==> src/rtl/shared_unit_arbiter.sv <==
// Round-robin arbiter sharing one fixed-latency a/b/c -> d compute unit among NUM_REQ requesters.
// Each requester has at most one op in flight; its result lands in a one-entry response buffer.
module shared_unit_arbiter #(
  parameter int unsigned NUM_REQ   = 4,
  parameter int unsigned WIDTH     = 8,
  parameter int unsigned LATENCY   = 2,
  parameter int unsigned B_DEFAULT = 0,
  parameter int unsigned C_DEFAULT = 1
) (
  input  logic                     i_clk,
  input  logic                     i_rst_n,
  input  logic [NUM_REQ-1:0]       i_req_valid,
  output logic [NUM_REQ-1:0]       o_req_ready,
  input  logic [NUM_REQ*WIDTH-1:0] i_req_a,
  input  logic [NUM_REQ*WIDTH-1:0] i_req_b,
  input  logic [NUM_REQ*WIDTH-1:0] i_req_c,
  input  logic [NUM_REQ-1:0]       i_req_dflt,
  output logic                     o_unit_valid,
  output logic [WIDTH-1:0]         o_unit_a,
  output logic [WIDTH-1:0]         o_unit_b,
  output logic [WIDTH-1:0]         o_unit_c,
  input  logic [WIDTH-1:0]         i_unit_d,
  output logic [NUM_REQ-1:0]       o_rsp_valid,
  input  logic [NUM_REQ-1:0]       i_rsp_ready,
  output logic [NUM_REQ*WIDTH-1:0] o_rsp_d,
  output logic                     o_busy
);

  localparam int unsigned PtrW = (NUM_REQ > 1) ? $clog2(NUM_REQ) : 1;
  localparam logic [WIDTH-1:0] BDflt = WIDTH'(B_DEFAULT);
  localparam logic [WIDTH-1:0] CDflt = WIDTH'(C_DEFAULT);

  logic [PtrW-1:0]    ptr_q, ptr_d;
  logic [NUM_REQ-1:0] pending_q, pending_d;
  logic [NUM_REQ-1:0] elig;
  logic [NUM_REQ-1:0] grant;
  logic [PtrW-1:0]    grant_idx;
  logic               accept;

  logic [WIDTH-1:0]   sel_a, sel_b, sel_c;

  logic               unit_valid_q;
  logic [WIDTH-1:0]   unit_a_q, unit_b_q, unit_c_q;
  logic [NUM_REQ-1:0] issue_oh_q;

  logic [LATENCY-1:0] tag_vld_q;
  logic [NUM_REQ-1:0] tag_oh_q [LATENCY];
  logic [NUM_REQ-1:0] capture;

  logic [NUM_REQ-1:0] rsp_valid_q;
  logic [WIDTH-1:0]   rsp_d_q [NUM_REQ];
  logic [NUM_REQ-1:0] rsp_hs;

  assign elig   = i_req_valid & ~pending_q;
  assign rsp_hs = rsp_valid_q & i_rsp_ready;

  // First eligible requester searching from ptr upward, wrapping.
  always_comb begin
    grant     = '0;
    grant_idx = '0;
    for (int unsigned i = 0; i < NUM_REQ; i++) begin
      int unsigned cand;
      cand = (32'(ptr_q) + i) % NUM_REQ;
      if (grant == '0 && elig[cand]) begin
        grant[cand] = 1'b1;
        grant_idx   = PtrW'(cand);
      end
    end
  end

  assign accept      = |grant;
  assign o_req_ready = grant;

  always_comb begin
    ptr_d = ptr_q;
    if (accept) begin
      ptr_d = (grant_idx == PtrW'(NUM_REQ - 1)) ? '0 : grant_idx + 1'b1;
    end
  end

  assign pending_d = (pending_q | grant) & ~rsp_hs;

  // Operand mux driven by the one-hot grant; defaults replace b/c when flagged.
  always_comb begin
    sel_a = '0;
    sel_b = '0;
    sel_c = '0;
    for (int unsigned k = 0; k < NUM_REQ; k++) begin
      if (grant[k]) begin
        sel_a = i_req_a[k*WIDTH +: WIDTH];
        sel_b = i_req_dflt[k] ? BDflt : i_req_b[k*WIDTH +: WIDTH];
        sel_c = i_req_dflt[k] ? CDflt : i_req_c[k*WIDTH +: WIDTH];
      end
    end
  end

  always_ff @(posedge i_clk or negedge i_rst_n) begin
    if (!i_rst_n) begin
      ptr_q     <= '0;
      pending_q <= '0;
    end else begin
      ptr_q     <= ptr_d;
      pending_q <= pending_d;
    end
  end

  always_ff @(posedge i_clk or negedge i_rst_n) begin
    if (!i_rst_n) begin
      unit_valid_q <= 1'b0;
      unit_a_q     <= '0;
      unit_b_q     <= '0;
      unit_c_q     <= '0;
      issue_oh_q   <= '0;
    end else begin
      unit_valid_q <= accept;
      issue_oh_q   <= grant;
      if (accept) begin
        unit_a_q <= sel_a;
        unit_b_q <= sel_b;
        unit_c_q <= sel_c;
      end
    end
  end

  assign o_unit_valid = unit_valid_q;
  assign o_unit_a     = unit_a_q;
  assign o_unit_b     = unit_b_q;
  assign o_unit_c     = unit_c_q;

  // Tag stage i holds the op issued i+1 cycles ago; the last stage lines up with i_unit_d.
  always_ff @(posedge i_clk or negedge i_rst_n) begin
    if (!i_rst_n) begin
      tag_vld_q <= '0;
      for (int unsigned i = 0; i < LATENCY; i++) begin
        tag_oh_q[i] <= '0;
      end
    end else begin
      tag_vld_q[0] <= unit_valid_q;
      tag_oh_q[0]  <= issue_oh_q;
      for (int unsigned i = 1; i < LATENCY; i++) begin
        tag_vld_q[i] <= tag_vld_q[i-1];
        tag_oh_q[i]  <= tag_oh_q[i-1];
      end
    end
  end

  assign capture = tag_vld_q[LATENCY-1] ? tag_oh_q[LATENCY-1] : '0;

  always_ff @(posedge i_clk or negedge i_rst_n) begin
    if (!i_rst_n) begin
      rsp_valid_q <= '0;
      for (int unsigned k = 0; k < NUM_REQ; k++) begin
        rsp_d_q[k] <= '0;
      end
    end else begin
      for (int unsigned k = 0; k < NUM_REQ; k++) begin
        if (capture[k]) begin
          rsp_valid_q[k] <= 1'b1;
          rsp_d_q[k]     <= i_unit_d;
        end else if (rsp_hs[k]) begin
          rsp_valid_q[k] <= 1'b0;
        end
      end
    end
  end

  always_comb begin
    o_rsp_d = '0;
    for (int unsigned k = 0; k < NUM_REQ; k++) begin
      o_rsp_d[k*WIDTH +: WIDTH] = rsp_d_q[k];
    end
  end

  assign o_rsp_valid = rsp_valid_q;
  assign o_busy      = |pending_q;

endmodule

==> config.mk <==
export PLATFORM = ihp-sg13g2
export DESIGN_NAME = shared_unit_arbiter
export DESIGN_NICKNAME = d
export VERILOG_FILES = /design/src/rtl/shared_unit_arbiter.sv
export SDC_FILE = /design/constraint.sdc
export NUM_CORES = 1
export LEC_CHECK = 0
export BUFFER_PORTS_ARGS = -buffer_cell sg13g2_buf_2
export CORE_AREA = 20 20 145 148
export CTS_BUF_LIST = sg13g2_buf_8
export CTS_CLUSTER_DIAMETER = 120
export DETAILED_ROUTE_END_ITERATION = 6
export DIE_AREA = 0 0 165 168
export HOLD_SLACK_MARGIN = 0.12
export PLACE_DENSITY = 0.77
export REMOVE_ABC_BUFFERS = 1
export SYNTH_ARGS = -nofsm -noshare
export SYNTH_HDL_FRONTEND = slang
export SYNTH_SLANG_ARGS = --single-unit
==> constraint.sdc <==
create_clock -name i_clk -period 1.3 [get_ports i_clk]
set_input_delay 0.13 -clock i_clk [delete_from_list [all_inputs] [get_ports i_clk]]
set_output_delay 0.13 -clock i_clk [all_outputs]
set_load 0.05 [all_outputs]
==> ihp-sg13g2_excerpts/config.mk <==
# From ihp-sg13g2/config.mk (excerpt)
# The design's config.mk overrides what is set with ?=.
export DONT_USE_CELLS += \
sg13g2_lgcp_1 \
sg13g2_sighold \
sg13g2_slgcp_1 \
sg13g2_dfrbp_2
export MIN_ROUTING_LAYER    ?= Metal2
export MAX_ROUTING_LAYER    ?= Metal5
==> ihp-sg13g2_excerpts/tech.lef <==
# From ihp-sg13g2/lef/sg13g2_tech.lef (excerpt)
LAYER Metal2
  TYPE ROUTING ;
  DIRECTION VERTICAL ;
  PITCH 0.48 ;
  WIDTH 0.20 ;
END Metal2
LAYER Metal3
  TYPE ROUTING ;
  DIRECTION HORIZONTAL ;
  PITCH 0.42 ;
  WIDTH 0.20 ;
END Metal3
LAYER Metal4
  TYPE ROUTING ;
  DIRECTION VERTICAL ;
  PITCH 0.48 ;
  WIDTH 0.20 ;
END Metal4
LAYER Metal5
  TYPE ROUTING ;
  DIRECTION HORIZONTAL ;
  PITCH 0.42 ;
  WIDTH 0.20 ;
END Metal5
# From ihp-sg13g2/lef/sg13g2_stdcell.lef (excerpt)
SITE CoreSite
  CLASS CORE ;
  SIZE 0.48 BY 3.78 ;
END CoreSite
==> ihp-sg13g2_excerpts/setRC.tcl <==
# From ihp-sg13g2/setRC.tcl (excerpt)
# kohm/um and pF/um, for estimates until the routed wires are extracted.
set_layer_rc -layer Metal2 -resistance 2.53519E-03 -capacitance 1.69121E-04
set_layer_rc -layer Metal3 -resistance 1.54329E-03 -capacitance 1.82832E-04
set_layer_rc -layer Metal4 -resistance 6.31424E-04 -capacitance 1.66454E-04
set_layer_rc -layer Metal5 -resistance 6.84051E-04 -capacitance 8.57431E-05
set_wire_rc -signal -resistance 2.07259E-03 -capacitance 1.73072E-04
set_wire_rc -clock -resistance 2.48603E-03 -capacitance 1.44812E-04
==> ihp-sg13g2_excerpts/cells.lib <==
/* An excerpt, not the whole library; the values are those that the flow read. It holds, for a
   selection of cell families, the type with the most total area after synthesis of the first run.
   It also covers part of the worst setup path after layout of the first run. Delay tables are given
   for some arcs of that path, cut to the rows and columns near its slews and loads. Of an arc's
   conditions, only those that set its delay on the path are kept. Everything else is left out. */
/* ihp-sg13g2/lib/sg13g2_stdcell_typ_1p20V_25C.lib */
library (sg13g2_stdcell_typ_1p20V_25C) {
  delay_model : table_lookup;
  capacitive_load_unit (1,pf);
  leakage_power_unit : "1pW";
  time_unit : "1ns";
  voltage_unit : "1V";
  nom_temperature : 25;
  nom_voltage : 1.2;
  operating_conditions (sg13g2_stdcell_typ_1p20V_25C) {
    process : 1;
    temperature : 25;
    voltage : 1.2;
  }
  lu_table_template (TIMING_DELAY_7x7ds1) {
    variable_1 : input_net_transition;
    variable_2 : total_output_net_capacitance;
  }
  cell (sg13g2_a221oi_1) {
    area : 14.5152;
    pin (Y) {
      direction : "output";
      function : "!((A1*A2)+(B1*B2)+C1)";
      max_capacitance : 0.3;
      timing () {
        related_pin : "A2";
        timing_sense : negative_unate;
        timing_type : combinational;
        when : "(A1 * B1 * !B2 * !C1)";
        cell_rise (TIMING_DELAY_7x7ds1) {
          index_1 ("0.0186, 0.0966, 0.174");
          index_2 ("0.001, 0.0234, 0.039");
          values ( \
            "0.118621, 0.318279, 0.455509", \
            "0.148888, 0.349803, 0.48724", \
            "0.16945, 0.373222, 0.510878" \
          );
        }
      }
    }
    pin (A1) {
      direction : "input";
      capacitance : 0.00296655;
      rise_capacitance : 0.00294125;
      fall_capacitance : 0.00299185;
    }
    pin (A2) {
      direction : "input";
      capacitance : 0.00300247;
      rise_capacitance : 0.00305076;
      fall_capacitance : 0.00295419;
    }
    pin (B1) {
      direction : "input";
      capacitance : 0.00292453;
      rise_capacitance : 0.00291621;
      fall_capacitance : 0.00293285;
    }
    pin (B2) {
      direction : "input";
      capacitance : 0.00302059;
      rise_capacitance : 0.00308525;
      fall_capacitance : 0.00295594;
    }
    pin (C1) {
      direction : "input";
      capacitance : 0.0028559;
      rise_capacitance : 0.00293337;
      fall_capacitance : 0.00277843;
    }
  }
  cell (sg13g2_a22oi_1) {
    area : 10.8486;
    cell_leakage_power : 138.865;
    pin (Y) {
      direction : "output";
      function : "!((A1*A2)+(B1*B2))";
      max_capacitance : 0.3;
      timing () {
        related_pin : "A1";
        timing_sense : negative_unate;
        timing_type : combinational;
        when : "(A2 * B1)";
        cell_rise (TIMING_DELAY_7x7ds1) {
          index_1 ("0.0186, 0.0966, 0.174");
          index_2 ("0.001, 0.0234");
          values ( \
            "0.0540753, 0.18555", \
            "0.082028, 0.218856", \
            "0.0986505, 0.246579" \
          );
        }
      }
    }
    pin (A1) {
      direction : "input";
      capacitance : 0.00310361;
      rise_capacitance : 0.00308057;
      fall_capacitance : 0.00312665;
    }
    pin (A2) {
      direction : "input";
      capacitance : 0.00309569;
      rise_capacitance : 0.00314706;
      fall_capacitance : 0.00304433;
    }
    pin (B1) {
      direction : "input";
      capacitance : 0.00303787;
      rise_capacitance : 0.00317505;
      fall_capacitance : 0.0029007;
    }
    pin (B2) {
      direction : "input";
      capacitance : 0.00301539;
      rise_capacitance : 0.00307879;
      fall_capacitance : 0.002952;
    }
  }
  cell (sg13g2_buf_1) {
    area : 7.2576;
    pin (X) {
      direction : "output";
      function : "A";
      max_capacitance : 0.3;
      timing () {
        related_pin : "A";
        timing_sense : positive_unate;
        timing_type : combinational;
        cell_fall (TIMING_DELAY_7x7ds1) {
          index_1 ("0.0186, 0.0966");
          index_2 ("0.001, 0.0234");
          values ( \
            "0.0526983, 0.107891", \
            "0.0854813, 0.142136" \
          );
        }
      }
    }
    pin (A) {
      direction : "input";
      capacitance : 0.00226339;
      rise_capacitance : 0.00229273;
      fall_capacitance : 0.00223405;
    }
  }
  cell (sg13g2_buf_2) {
    area : 9.072;
    pin (X) {
      direction : "output";
      function : "A";
      max_capacitance : 0.6;
      timing () {
        related_pin : "A";
        timing_sense : positive_unate;
        timing_type : combinational;
        cell_fall (TIMING_DELAY_7x7ds1) {
          index_1 ("0.0186, 0.0966");
          index_2 ("0.001, 0.0468");
          values ( \
            "0.0610477, 0.122568", \
            "0.0973287, 0.160149" \
          );
        }
      }
    }
    pin (A) {
      direction : "input";
      capacitance : 0.00261926;
      rise_capacitance : 0.002663;
      fall_capacitance : 0.00257552;
    }
  }
  cell (sg13g2_dfrbpq_1) {
    area : 48.9888;
    cell_leakage_power : 510.516;
    pin (Q) {
      direction : "output";
      function : "IQ";
      max_capacitance : 0.3;
      timing () {
        related_pin : "CLK";
        timing_sense : non_unate;
        timing_type : rising_edge;
        cell_fall (TIMING_DELAY_7x7ds1) {
          index_1 ("0.0186, 0.0966");
          index_2 ("0.001, 0.0234");
          values ( \
            "0.154285, 0.209118", \
            "0.191894, 0.246853" \
          );
        }
      }
    }
    pin (CLK) {
      direction : "input";
      capacitance : 0.00276968;
      rise_capacitance : 0.00296935;
      fall_capacitance : 0.00253673;
    }
    pin (D) {
      direction : "input";
      capacitance : 0.00141962;
      rise_capacitance : 0.00140953;
      fall_capacitance : 0.00142972;
    }
    pin (RESET_B) {
      direction : "input";
      capacitance : 0.00508666;
      rise_capacitance : 0.00509659;
      fall_capacitance : 0.00507838;
    }
    ff (IQ,IQN) {
      clear : "RESET_B'";
      clocked_on : "CLK";
      next_state : "D";
    }
  }
  cell (sg13g2_mux2_1) {
    area : 18.144;
    cell_leakage_power : 246.339;
    pin (X) {
      direction : "output";
      function : "(!S*A0)+(S*A1)";
      max_capacitance : 0.3;
    }
    pin (A0) {
      direction : "input";
      capacitance : 0.00278055;
      rise_capacitance : 0.00282301;
      fall_capacitance : 0.00273808;
    }
    pin (A1) {
      direction : "input";
      capacitance : 0.00288461;
      rise_capacitance : 0.0029269;
      fall_capacitance : 0.00284232;
    }
    pin (S) {
      direction : "input";
      capacitance : 0.00505031;
      rise_capacitance : 0.00509659;
      fall_capacitance : 0.00500403;
    }
  }
  cell (sg13g2_nand2b_2) {
    area : 14.5152;
    pin (Y) {
      direction : "output";
      function : "!(!A_N*B)";
      max_capacitance : 0.6;
      timing () {
        related_pin : "A_N";
        timing_sense : positive_unate;
        timing_type : combinational;
        cell_fall (TIMING_DELAY_7x7ds1) {
          index_1 ("0.0186, 0.0966, 0.174");
          index_2 ("0.001, 0.0468");
          values ( \
            "0.0842136, 0.188233", \
            "0.122387, 0.226631", \
            "0.148539, 0.254066" \
          );
        }
      }
    }
    pin (A_N) {
      direction : "input";
      capacitance : 0.00219968;
      rise_capacitance : 0.00223209;
      fall_capacitance : 0.00216728;
    }
    pin (B) {
      direction : "input";
      capacitance : 0.00561566;
      rise_capacitance : 0.00570838;
      fall_capacitance : 0.00552294;
    }
  }
  cell (sg13g2_nor2_2) {
    area : 10.8864;
    pin (Y) {
      direction : "output";
      function : "!(A+B)";
      max_capacitance : 0.3;
      timing () {
        related_pin : "A";
        timing_sense : negative_unate;
        timing_type : combinational;
        cell_fall (TIMING_DELAY_7x7ds1) {
          index_1 ("0.0186, 0.0966");
          index_2 ("0.001, 0.0234, 0.039");
          values ( \
            "0.0236448, 0.0508169, 0.0683908", \
            "0.0488899, 0.091966, 0.11369" \
          );
        }
      }
    }
    pin (A) {
      direction : "input";
      capacitance : 0.00580332;
      rise_capacitance : 0.0057576;
      fall_capacitance : 0.00584904;
    }
    pin (B) {
      direction : "input";
      capacitance : 0.00560432;
      rise_capacitance : 0.00575112;
      fall_capacitance : 0.00545751;
    }
  }
}
; ---- Word-level counts from Yosys, hierarchy flattened
; Index checks and enable logic that the tools add are counted.
[op_classes]
muxes = 54
n_mul = 0
reduce_logical = 16
bitwise_logic = 9
div = 0
shifts = 0
add_sub_neg = 4
order_cmp = 8
n_eq_ne = 1
[ops]
columns = operator, count
row1 = $mux W8, 20
row2 = $mux W4, 5
row3 = $mux W1, 16
row4 = $or A4 B4 Y4, 4
row5 = $and A4 B4 Y4, 3
row6 = $logic_not A4 Y1, 3
row7 = $lt A2 B3 Y1 const B, 4
row8 = $mux W2, 5
row9 = $bmux W1 S2, 4
row10 = $demux W1 S2, 4
row11 = $ge A2 B1 Y1 const B, 4
row12 = $not A4 Y4, 2
row13 = $reduce_bool A2 Y1, 4
row14 = $reduce_or A4 Y1, 2
row15 = $logic_and A1 B1 Y1, 7
row16 = $add A2 B1 Y2 const B, 2
row17 = $add A2 B2 Y2 const B, 2
row18 = $eq A2 B2 Y1 const B, 1
[totals]
latchBits = 0
word_cells = 110
inputBits = 118
ram_bits = 0
output_inout_bits = 66
rom_bits = 0
mem_count = 0
reg_bits = 81

; ---- Logic depth before layout (Yosys ltp)
; Gate-level depths: netlist of the first run.
[logic_depth]
word_depth = 18
depth_mapped = 8
depth_no_buf = 6

; ---- Worst setup path before layout of the first run
; OpenSTA, ideal clock, no wires.
[synth_path]
path_kind = register to register
startpoint = reg pending_q[3]
endpoint = reg unit_c_q[0] (netlist: o_unit_c[0])
required_ns = 1.169
setup_slack_ns = 0.009
arrival_ns = 1.160
setup_ns = 0.131
path_stages_with_launch = 8
period_less_slack_ns = 1.291
path_cell_list = dfrbpq_1 > nor2b_1 > nor2_1 > a22oi_1 > buf_2 > nor2_1 > a221oi_1 > a22oi_1
[synth_between]
elab_cells_between_ends = 28
classes_between = 16 x mux / 5 x bitwise / 7 x reduce/logical
[synth_lines]
columns = item, line_no
row1 = start: declaration, 34  ; logic [NUM_REQ-1:0] pending_q, pending_d;
row2 = start signal: assignment, 103  ; pending_q <= pending_d;
row3 = $not A4 Y4 (*), 54  ; assign elig = i_req_valid & ~pending_q;
row4 = $and A4 B4 Y4 (*), 54
row5 = $bmux W1 S2, 64  ; if (grant == '0 && elig[cand]) begin
row6 = $mux W1 (implied by the code), 64
row7 = $mux W4, 64
row8 = $logic_not A4 Y1, 64
row9 = $logic_and A1 B1 Y1, 64
row10 = $mux W4, 64
row11 = $logic_not A4 Y1, 64
row12 = $logic_and A1 B1 Y1, 64
row13 = $mux W4, 64
row14 = $logic_not A4 Y1, 64
row15 = $logic_and A1 B1 Y1, 64
row16 = $mux W4 (*), 64
row17 = via o_req_ready[1], 13  ; output logic [NUM_REQ-1:0] o_req_ready,
row18 = $mux W8 (3 in series), 89  ; if (grant[k]) begin
row19 = end signal: assignment, 120  ; unit_c_q <= sel_c;
row20 = end: declaration, 43  ; logic [WIDTH-1:0] unit_a_q, unit_b_q, unit_c_q;
; The timed path passes the listed nets; every way through them passes the cells marked *. The select of a mux whose other input is x is not followed.
; A chain may end at the register's enable or synchronous reset.

; ---- Worst setup path after layout of the first run
[layout_path]
startpoint = reg pending_q[1]
endpoint = reg unit_a_q[1] (netlist: o_unit_a[1])
[layout_between]
elab_chain_cells = 18
elab_cells_between_ends = 28
classes_between = 16 x mux / 5 x bitwise / 7 x reduce/logical
[layout_rtl]
columns = item, line_no
row1 = $not A4 Y4 (*), 54
row2 = $and A4 B4 Y4 (*), 54
row3 = $bmux W1 S2, 64
row4 = $mux W1 (implied by the code), 64
row5 = $mux W4, 64
row6 = $logic_not A4 Y1, 64
row7 = $logic_and A1 B1 Y1, 64
row8 = $mux W4, 64
row9 = $logic_not A4 Y1, 64
row10 = $logic_and A1 B1 Y1, 64
row11 = $mux W4, 64
row12 = $logic_not A4 Y1, 64
row13 = $logic_and A1 B1 Y1, 64
row14 = $mux W4 (*), 64
row15 = $mux W8 (4 in series), 89
row16 = end signal: assignment, 118  ; unit_a_q <= sel_a;
row17 = end: declaration, 43
; Mark *: on every way between the ends. The rest lies on a longest branch, timed or not. The select of a mux whose other input is x is not followed.

; ---- Cells and area after synthesis of the first run, for the excerpt's cell types
[synth_cells_by_type]
columns = cell, count, area_um2
row1 = dfrbpq_1, 81, 3968.1
row2 = mux2_1, 32, 580.6
row3 = a22oi_1, 43, 466.5
row4 = a221oi_1, 24, 348.4
row5 = buf_1, 17, 123.4
row6 = buf_2, 6, 54.4
row7 = types not in the excerpt (15), 161, 1328.1
row8 = total, 364, 6869.5

; ---- Worst setup path after layout of the first run, arc by arc
; Extracted parasitics: loads include the wires, and delays are computed at the effective capacitance, not at the whole load.
[layout_path_start]
path_kind = register to register
launch_clock_arrival_ns = 0.2234
[layout_path_arcs]
columns = cell, pins, edges, wire_delay_in_ns, input_transition_ns, fanout, output_load_pF, cell_delay_ns
row1 = dfrbpq_1, CLK to Q, rise to fall, 0.0000, 0.0305, 2, 0.0139, 0.1915
row2 = buf_1, A to X, fall to fall, 0.0002, 0.0509, 3, 0.0122, 0.0940
row3 = nand2b_2, A_N to Y, fall to fall, 0.0002, 0.0467, 3, 0.0191, 0.1390
row4 = a22oi_1, A1 to Y, fall to rise, 0.0002, 0.0693, 2, 0.0114, 0.1345
row5 = buf_1, A to X, rise to rise, 0.0001, 0.1318, 1, 0.0106, 0.1208
row6 = nor2_2, A to Y, rise to fall, 0.0002, 0.0542, 2, 0.0075, 0.0452
row7 = buf_1, A to X, fall to fall, 0.0000, 0.0290, 3, 0.0149, 0.0915
row8 = buf_2, A to X, fall to fall, 0.0001, 0.0546, 4, 0.0235, 0.1080
row9 = a221oi_1, A2 to Y, fall to rise, 0.0004, 0.0484, 1, 0.0054, 0.1691
row10 = a22oi_1, B2 to Y, rise to fall, 0.0000, 0.1334, 1, 0.0026, 0.0754
[layout_path_end]
arrival_ns = 1.3937
required_ns = 1.3988
setup_slack_ns = 0.0051

==> metrics.yaml, run 1 <==
clk_latency_ns: 0.23
synthTopCellsByArea: "dfrbpq_1, mux2_1, a22oi_1"
layout_commonest_cell: "buf_2"
finalSetupViolCount: 0
fin_crit_sh_pct: 99.6
hold_path_class: "primary input to async pin"
clkSinkCount: 81
max-vdd-ir-drop_mv: 12.9
viasPerCell: 6.04
ant_nets: 0
hold_viol_final: 0
core_region_area_um2: 15600
drt_first_pass_iters: 4
dp.cells: 586
clock_skew_ns: 0.00696
required_ns: 1.40
ys_types: 21
worstRegToRegCells: 9
ys.flop_type: "dfrbpq_1"
cts-root-buf: "buf_8"
violations: "fanout limit"
syn2layout_area_growth_pct: 47.1
internal-power_mw: 7.89
start_util_pct: 44.1
clkPwrFrac_pct: 13.6
drt-total-wl_um: 20000
place_hpwl_um: 15600
routabilityCongestion: 0.645
seqPwrFrac_pct: 44.8
grt_start_max_net_pins: 17
drive_above_1_share_pct: 36.6
yosysWarnings: 1
netSwitchingFraction_pct: 35.4
ioPinCount: 184
drc: 0
die_x_um: 165
ctsHtreeMaxLevel: 4
wl_per_cell_um: 30.2
max_slew_margin_pct: 88.0
yosysTopAreaCell: "dfrbpq_1"
synth-seq-cells: 81
crit_arrival_ns: 1.39
power_leakage_nw: 428
ys_seq_area_share_pct: 57.8
place_ws_ns: -0.00511
avgSynthCellArea_um2: 18.9
grt_pass1_wl_um: 29200
synthCells: 364
path_class: "register to register"
critPathCaptureType: "register"
finalNonFillerCells: 662
crit_fanout: 4
grt_usage_pct: 9.46
holdWs_ns: 0.123
worst_slack_ns: 0.00510
p_total_mw: 12.2
combPwrFrac_pct: 41.5
syn_area_um2: 6870
status: "finished, violations left"
numCtsBuffers: 17
grt_pass1_vias: 4018
worstMarginPinSlew_ns: 0.300
synth_top_area_share_pct: 57.8
clockBufferDepth: 2
cp-start-kind: "register"
powerDensity_nw_per_um2: 1210
mostFrequentLayoutCells: "buf_2, dfrbpq_1, inv_1"
antennaDiodeCount: 0
maxCapViolCount: 0
antenna_found_initial: 0
num_vias: 3999
fmax_mhz: 772
fin_nets: 767
die_area_um2: 27700
grt-ovfl-total: 0
drt-initial-drc-count: 281
p_switching_mw: 4.32
drv_slew: 0
path_clk_slew_ns: 0.03
placementRows: 33
die_h_um: 168
cts_tree: "done"
taps: 0
period_needed_ns: 1.29
drv_fanout: 1
io_buffer_count: 183
grt_setup_unrepaired: "yes"
==> worst paths after layout <==
path                               from      endpoint  slack, ns
setup / recovery           pending_q[1]   o_unit_a[1]      0.005
max in group asynchronous       i_rst_n   o_unit_c[2]       0.72
setup reg to reg           pending_q[1]   o_unit_a[1]      0.005
min in group i_clk          i_req_c[19]   o_unit_c[3]       0.13
hold / removal                  i_rst_n  pending_q[1]       0.12
hold reg to reg             tag_oh_q[7]   tag_oh_q[3]       0.19
==> worst max-delay path, cell delays in order (launching register included) <==
cell      delay (ns)
dfrbpq_1        0.19
buf_1           0.09
nand2b_2        0.14
a22oi_1         0.13
buf_1           0.12
nor2_2          0.05
buf_1           0.09
buf_2           0.11
a221oi_1        0.17
a22oi_1         0.08
==> metrics by stage <==
stage               instance area (um2)  util (%)  setup TNS, ns
finish                            10100      64.9              0
global route                      10100      64.9         -0.299
CTS                                9950      63.9       -0.00112
detailed placement                 8890      57.1       -0.00511
global placement                   8890      57.1              0
floorplan                          6690         -          -8.55
==> cell usage after synthesis (3+ instances only) <==
| master | n |
|---|---|
| a21oi_1 | 16 |
| buf_1 | 17 |
| nor2b_1 | 17 |
| a221oi_1 | 24 |
| nor3_2 | 3 |
| mux2_1 | 32 |
| nor3_1 | 9 |
| a22oi_1 | 43 |
| buf_2 | 6 |
| nor2_1 | 13 |
| nand2b_1 | 22 |
| dfrbpq_1 | 81 |
| inv_1 | 38 |
| o21ai_1 | 26 |
| nand2_1 | 9 |
==> power by group through the flow <==
stage          Combinational, mW  Clock (mW)  Sequential (mW)
6_report                    5.07        1.67             5.48
5_1_grt                     5.36        1.78             5.58
4_1_cts                     4.90        1.69             5.48
3_5_place_dp                4.76           0             5.48
3_3_place_gp                4.64           0             5.47
2_1_floorplan               1.55           0             6.91
==> per-layer routing <==
metal / wire, um / part of all wire (%) / track usage (%)
Metal2: 10100 / 50 / 22.9
Metal3: 9310 / 47 / 15.6
Metal4: 601 / 3.0 / 0.0803
Metal5: 0 / 0 / 0
==> logic make-up after synthesis <==
kind of cell / count (synthesis) / synth area share [%]
flip-flops: 81 / 57.8
AND/OR/NAND/NOR: 80 / 10.7
buffers and inverters: 62 / 5.71
AO/OA/AOI/OAI: 109 / 17.4
multiplexers: 32 / 8.45
==> what timing repair did <==
item,4_1_cts,5_1_grt
hold endpoints to repair,42,0
hold buffers,30,0
endpoints found under the setup margin,4,25
pin swaps,3,16
setup buffers,4,11
resized for setup,12,20
==> sequential cells by signal (all words and copies together), names as in the netlist <==
signal,count
tag_oh_q,8
o_unit_valid,1
tag_vld_q,2
o_unit_c,8
ptr_q,2
o_rsp_valid,4
issue_oh_q,4
o_rsp_d,32
o_unit_a,8
pending_q,4
o_unit_b,8
==> layout make-up <==
type                            instances  area (um2)
Clock buffer                           17         401
Clock inverter                         15        81.6
Fill cell                             746        5460
Inverter                               39         214
Multi-Input combinational cell        221        2540
Sequential cell                        81        3970
Timing Repair Buffer                  289        2900
(Power assumes the default switching activity.)
==> inputs of run 2 (changes only) <==
ABC_AREA = 1   (was default)
CORE_AREA = 20 20 153 156   (was 20 20 145 148)
DIE_AREA = 0 0 173 176   (was 0 0 165 168)
PLACE_DENSITY = 0.75   (was 0.77)
SETUP_SLACK_MARGIN = 0.02   (was default)
==> metrics.yaml, run 2 <==
drc: 0  # unchanged
viasPerCell: 5.39  # -11%
path_clk_slew_ns: 0.03  # about the same
antennaDiodeCount: 0  # unchanged
ctsHtreeMaxLevel: 4  # unchanged
die_x_um: 173  # +4.8%
placementRows: 35  # +6.1%
numCtsBuffers: 17  # unchanged
drt-total-wl_um: 22300  # +11%
taps: 0  # unchanged
start_util_pct: 44.2  # about the same
drt_first_pass_iters: 4  # unchanged
grt_usage_pct: 9.48  # +0.019 points
fin_nets: 973  # +27%
holdWs_ns: 0.143  # +0.0202 ns
finalSetupViolCount: 39  # +39
utilization_pct: 67.3  # +2.4 points
ant_nets: 0  # unchanged
powerDensity_nw_per_um2: 1350  # +12%
period_needed_ns: 1.81  # +0.517 ns
crit_arrival_ns: 1.91  # +0.52 ns
fin_crit_sh_pct: 139  # +40 points
cpPeakStageDelay_ns: 0.24  # +0.05 ns
path_class: "register to register"
max_slew_margin_pct: 90.7  # +2.6 points
synth_common_cells: "nand2_1, dfrbpq_1, nor2b_1"
synth_top_area_share_pct: 51.3  # -6.5 points
ioPinCount: 184  # unchanged
synthCells: 528  # +45%
grt-ovfl-total: 0  # unchanged
maxCapViolCount: 0  # unchanged
ys_types: 23  # +9.5%
mostFrequentLayoutCells: "buf_2, nand2_1, buf_1"
place_ws_ns: -0.427  # -0.422 ns
wl_per_cell_um: 25.7  # -15%
status: "finished, violations left"
layout_commonest_cell: "buf_2"
antenna_found_initial: 0  # unchanged
violations: "fanout limit, setup timing"
cp_top_family: "simple AND/OR/NAND/NOR gates"
die_area_um2: 30400  # +9.8%
synth_most_common_cell: "nand2_1"
routabilityCongestion: 0.655  # +1.5%
synth-seq-cells: 81  # unchanged
synth_compound_area_share_pct: 5.72  # -12 points
worst_slack_ns: -0.512  # -0.517 ns
drv_slew: 0  # unchanged
largest_reg_flops: 32  # unchanged
required_ns: 1.40  # about the same
yosysTopAreaCell: "dfrbpq_1"
avgSynthCellArea_um2: 14.7  # -22%
ys_seq_area_share_pct: 51.3  # -6.5 points
cp_cell_sequence: "inv_8, nand3_1, nand3_1, nand2_2, buf_1, nand2_2, nand2_1, nor2_2, nor2_2, buf_1, nand2_1, nor2_1, buf_2, buf_8, nand3_1, nand3_1"
grt_pass1_vias: 4824  # +20%
cp-start-kind: "register"
hold_viol_final: 0  # unchanged
hold_path_class: "primary input to register"
clock_skew_ns: 0.00457  # -0.00239 ns
synth-xor-area-share_pct: 0  # unchanged
finalNonFillerCells: 868  # +31%
fin_tns_setup_ns: -17.19  # -17.19 ns
crit_slowest_cell: "dfrbpq_2"
ys.flop_type: "dfrbpq_1"
grt_setup_unrepaired: "yes"
yosysWarnings: 1  # unchanged
max-vdd-ir-drop_mv: 15.2  # +18%
synthTopCellsByArea: "dfrbpq_1, nand2_1, nor2b_1"
path_common_cell: "nand3_1"
cts_tree: "done"
synth_comb_area_leader: "simple AND/OR/NAND/NOR gates"
syn2layout_area_growth_pct: 52.4
crit_fanout: 8  # +4
grt_start_max_net_pins: 17  # unchanged
clockBufferDepth: 2  # unchanged
syn_area_um2: 7740  # +13%
worstMarginPinSlew_ns: 0.234  # -0.0662 ns
drive_above_1_share_pct: 35.7  # -0.84 points
critPathCaptureType: "register"
grt_pass1_wl_um: 32700  # +12%
die_h_um: 176  # +4.8%
core_region_area_um2: 17500  # +13%
synth_simple_gate_area_share_pct: 36.9  # +26 points
num_vias: 4682  # +17%
synth_mux_area_share_pct: 0  # -8.5 points
io_buffer_count: 183  # unchanged
drt-initial-drc-count: 246  # -12%
clkSinkCount: 81  # unchanged
fmax_mhz: 552  # -29%
cts-root-buf: "buf_8"
drv_fanout: 1  # unchanged
power_leakage_nw: 472  # +10%
cp.buffers_inverters: 5  # +1
place_hpwl_um: 17000  # +9.2%
clk_latency_ns: 0.22  # about the same
dp.cells: 784  # +34%
run 2: final timing paths:
check	slack, ns	to	cells after the start	from
worst max-delay path	-0.51	o_unit_c[6]	16	ptr_q[0]
worst min-delay path	0.14	o_unit_c[0]	3	i_req_dflt[3]
worst max register to register	-0.51	o_unit_c[6]	16	ptr_q[0]
worst min register to register	0.19	tag_oh_q[5]	0	issue_oh_q[1]
max in group asynchronous	0.65	o_unit_c[1]	3	i_rst_n
min in group asynchronous	0.17	o_rsp_d[16]	1	i_rst_n
run 2: layout make-up:
class,count,area [um2]
clock buffers,17,401
clock inverters,15,81.6
fillers,831,5720
inverters,28,201
multi-input cells,392,3430
flip-flops and latches,81,3970
repair buffers,335,3720
run 2: worst min-delay path, delay by kind of cell:
| family | cells | cell delay, ns |
|---|---|---|
| compound gates | 1 | 0.07 |
| simple gates | 1 | 0.04 |
| buf+inv | 1 | 0.07 |
run 2: per-stage QoR:
stage	area [um2]	power (mW)
floorplan	7440	9.30
global placement	10000	12.2
detailed placement	10000	12.4
CTS	11500	15.3
global route	11800	16.7
finish	11800	15.9
run 2: kinds of logic after synthesis:
| group | Yosys count |
|---|---|
| buffers and inverters | 55 |
| flip-flops | 81 |
| AND/OR/NAND/NOR | 344 |
| AO/OA/AOI/OAI | 48 |
run 2: repair_timing:
action,in CTS,in global routing
pin swaps,15,11
resized for setup,47,43
endpoints found under the hold margin,32,0
setup buffers,20,7
hold buffers,28,0
setup endpoints to repair,39,39
run 2: layer usage:
layer | GRT usage, % | wire, um
Metal4 | 0.181 | 744
Metal2 | 22.2 | 11000
Metal3 | 16.3 | 10600
Metal5 | 0 | 0
run 2: where the power goes:
group	switching (mW)	internal [mW]
registers	0.384	5.07
logic	4.89	3.92
clock network	0.675	0.986
==> inputs of run 3 (changes only) <==
CORE_AREA = 20 20 170 173   (was 20 20 153 156)
DIE_AREA = 0 0 190 193   (was 0 0 173 176)
PLACE_DENSITY = 0.62   (was 0.75)
==> metrics.yaml, run 3 (same netlist as run 2, synthesis figures left out) <==
status: "finished, violations left"
violations: "fanout limit, setup timing"
cts-root-buf: "buf_8"
hold_path_class: "primary input to register"
hp-start: "i_unit_d[6]"
drt-initial-drc-count: 162  # -34%
place_area_um2: 10100  # +0.51%
antennaDiodeCount: 0  # unchanged
utilization_pct: 55.7  # -12 points
grt-ovfl-total: 0  # unchanged
final_cell_area_um2: 12300  # +4.2%
wl_metal2_um: 11100  # +1.3%
placementRows: 39  # +11%
drt-total-wl_um: 22600  # +1.4%
taps: 0  # unchanged
clkPwrFrac_pct: 9.8  # -0.6 points
combPwrFrac_pct: 58.3  # +3.0 points
crit_arrival_ns: 1.61  # -0.30 ns
period_needed_ns: 1.74  # -0.0686 ns
finalSetupViolCount: 39  # unchanged
clkSinkCount: 81  # unchanged
busiest_layer: "Metal2"
num_vias: 4619  # -1.3%
path_clk_slew_ns: 0.03  # about the same
die_area_um2: 36700  # +20%
start_util_pct: 35.1  # -9.1 points
final.fill_count: 1248  # +50%
grt_start_max_net_pins: 17  # unchanged
clk_latency_ns: 0.23  # about the same
cp-start-kind: "register"
p_switching_mw: 6.17  # +3.6%
fin_crit_sh_pct: 134  # -5.3 points
place_hpwl_um: 17600  # +3.5%
layout_commonest_cell: "buf_2"
maxCapViolCount: 0  # unchanged
r2r_slack_ns: -0.44  # +0.07 ns
use_metal2_pct: 18.7  # -3.5 points
largest_reg_flops: 32  # unchanged
routabilityCongestion: 0.629  # -3.9%
numCtsBuffers: 17  # unchanged
wl_per_cell_um: 25.2  # -1.6%
grt_setup_unrepaired: "yes"
seqCellArea_um2: 3970  # unchanged
max_slew_margin_pct: 91.1  # +0.48 points
drv_slew: 0  # unchanged
r2r-start: "ptr_q[0]"
ctsHtreeMaxLevel: 4  # unchanged
use_metal4_pct: 0.236  # +0.055 points
cts_tree: "done"
place_ws_ns: -0.409  # +0.0181 ns
ant_nets: 0  # unchanged
grt_pass1_wl_um: 33800  # +3.4%
mostFrequentLayoutCells: "buf_2, nand2_1, buf_1"
hold_path_depth: 3  # unchanged
drt_first_pass_iters: 4  # unchanged
drv_fanout: 1  # unchanged
seqPwrFrac_pct: 31.9  # -2.3 points
worstRegToRegCells: 20  # +4
power_leakage_nw: 715  # +52%
worst_slack_ns: -0.443  # +0.0686 ns
wl_metal4_um: 450  # -40%
grt_usage_pct: 8.11  # -1.4 points
syn2layout_area_growth_pct: 58.9
worstReg2RegEnd: "o_unit_c[0]"
drive_above_1_share_pct: 36.9  # +1.2 points
hold_viol_final: 0  # unchanged
grt_pass1_vias: 4935  # +2.3%
path_class: "register to output pin"
crit_fanout: 7  # -1
ioPinCount: 184  # unchanged
antenna_found_initial: 0  # unchanged
netSwitchingFraction_pct: 36.1  # -1.3 points
core_region_area_um2: 22100  # +26%
internal-power_mw: 10.9  # +9.4%
max-vdd-ir-drop_mv: 20.2  # +33%
grt_util_metal3_pct: 14.1  # -2.2 points
fmax_mhz: 574  # +3.9%
clockBufferDepth: 2  # unchanged
io_buffer_count: 183  # unchanged
fin_nets: 1000  # +2.8%
hold_end: "o_rsp_d[14]"
worstMarginPinSlew_ns: 0.222  # -0.0120 ns
viasPerCell: 5.16  # -4.3%
powerDensity_nw_per_um2: 1390  # +2.9%
metal3WireLength_um: 11000  # +4.5%
die_h_um: 193  # +9.7%
drc: 0  # unchanged
die_x_um: 190  # +9.8%
critPathCaptureType: "output pin"
required_ns: 1.17  # -0.23 ns
clock_skew_ns: 0.00765  # +0.00308 ns
multi_input_area_um2: 3470  # +1.3%
-- run 3: cell count changes in the layout (fill, tap and decap cells not counted), sizes merged --
cell,before,now
buf,324,350
dlygate4sd3,28,29
-- run 3: layer usage --
layer | vias to the layer above | part of all wire, %
Metal1 | 2472 | -
Metal2 | 2067 | 49
Metal3 | 80 | 49
Metal4 | 0 | 2.0
Metal5 | - | 0
-- run 3: power groups by stage --
stage                     logic (mW)  clock network (mW)  registers (mW)
after floorplan                 2.53                   0            6.77
after global placement          7.07                   0            5.45
after detailed placement        7.20                   0            5.46
after CTS                       9.00                1.71            5.44
final                           9.95                1.68            5.44
after global routing            10.7                1.81            5.52
-- run 3: metrics by stage --
| step | instances | power, mW | setup TNS [ns] | hold WS, ns |
|---|---|---|---|---|
| floorplan | 501 | 9.30 | -40.77 | 0.184 |
| global placement | 784 | 12.5 | -10.45 | 0.184 |
| detailed placement | 784 | 12.7 | -13.01 | 0.184 |
| CTS | 887 | 16.2 | -12.64 | 0.137 |
| global route | 895 | 18.0 | -20.04 | 0.139 |
| finish | 895 | 17.1 | -14.53 | 0.146 |
-- run 3: worst max path at each step --
stage,from,end,slack [ns],depth (start not counted)
finish,ptr_q[0],o_req_ready[0],-0.44,16
global route,ptr_q[0],o_unit_c[3],-0.58,20
CTS,ptr_q[0],o_req_ready[3],-0.39,14
detailed placement,ptr_q[0],o_unit_a[7],-0.41,19
global placement,ptr_q[0],o_unit_b[2],-0.32,17
floorplan,ptr_q[0],ptr_q[0],-1.34,17
-- run 3: critical path, stage by stage, from the launching register on --
cell      delay (ns)
dfrbpq_2        0.24
inv_8           0.05
nor2_2          0.10
inv_2           0.05
nand2_2         0.04
nand2_2         0.06
nand2_2         0.04
buf_1           0.07
nor2_2          0.05
nand2_2         0.04
nand3_1         0.09
nor2_2          0.11
nand3_1         0.12
nand2_2         0.07
buf_8           0.09
buf_16          0.07
buf_16          0.07
-- run 3: what timing repair did --
item                                    CTS  global route
gates resized for setup                  73            43
pin swaps                                19            52
endpoints found under the setup margin   39            39
cloned                                    0             0
hold buffers                             29             0
hold endpoints to repair                 32             0
setup buffers                            46            17
-- run 3: area by class of cell --
class                           count  share of cell area (%)
Inverter                           28                    1.71
Clock buffer                       17                    3.26
Clock inverter                     15                   0.664
Timing Repair Buffer              362                    33.8
Multi-Input combinational cell    392                    28.2
Sequential cell                    81                    32.3
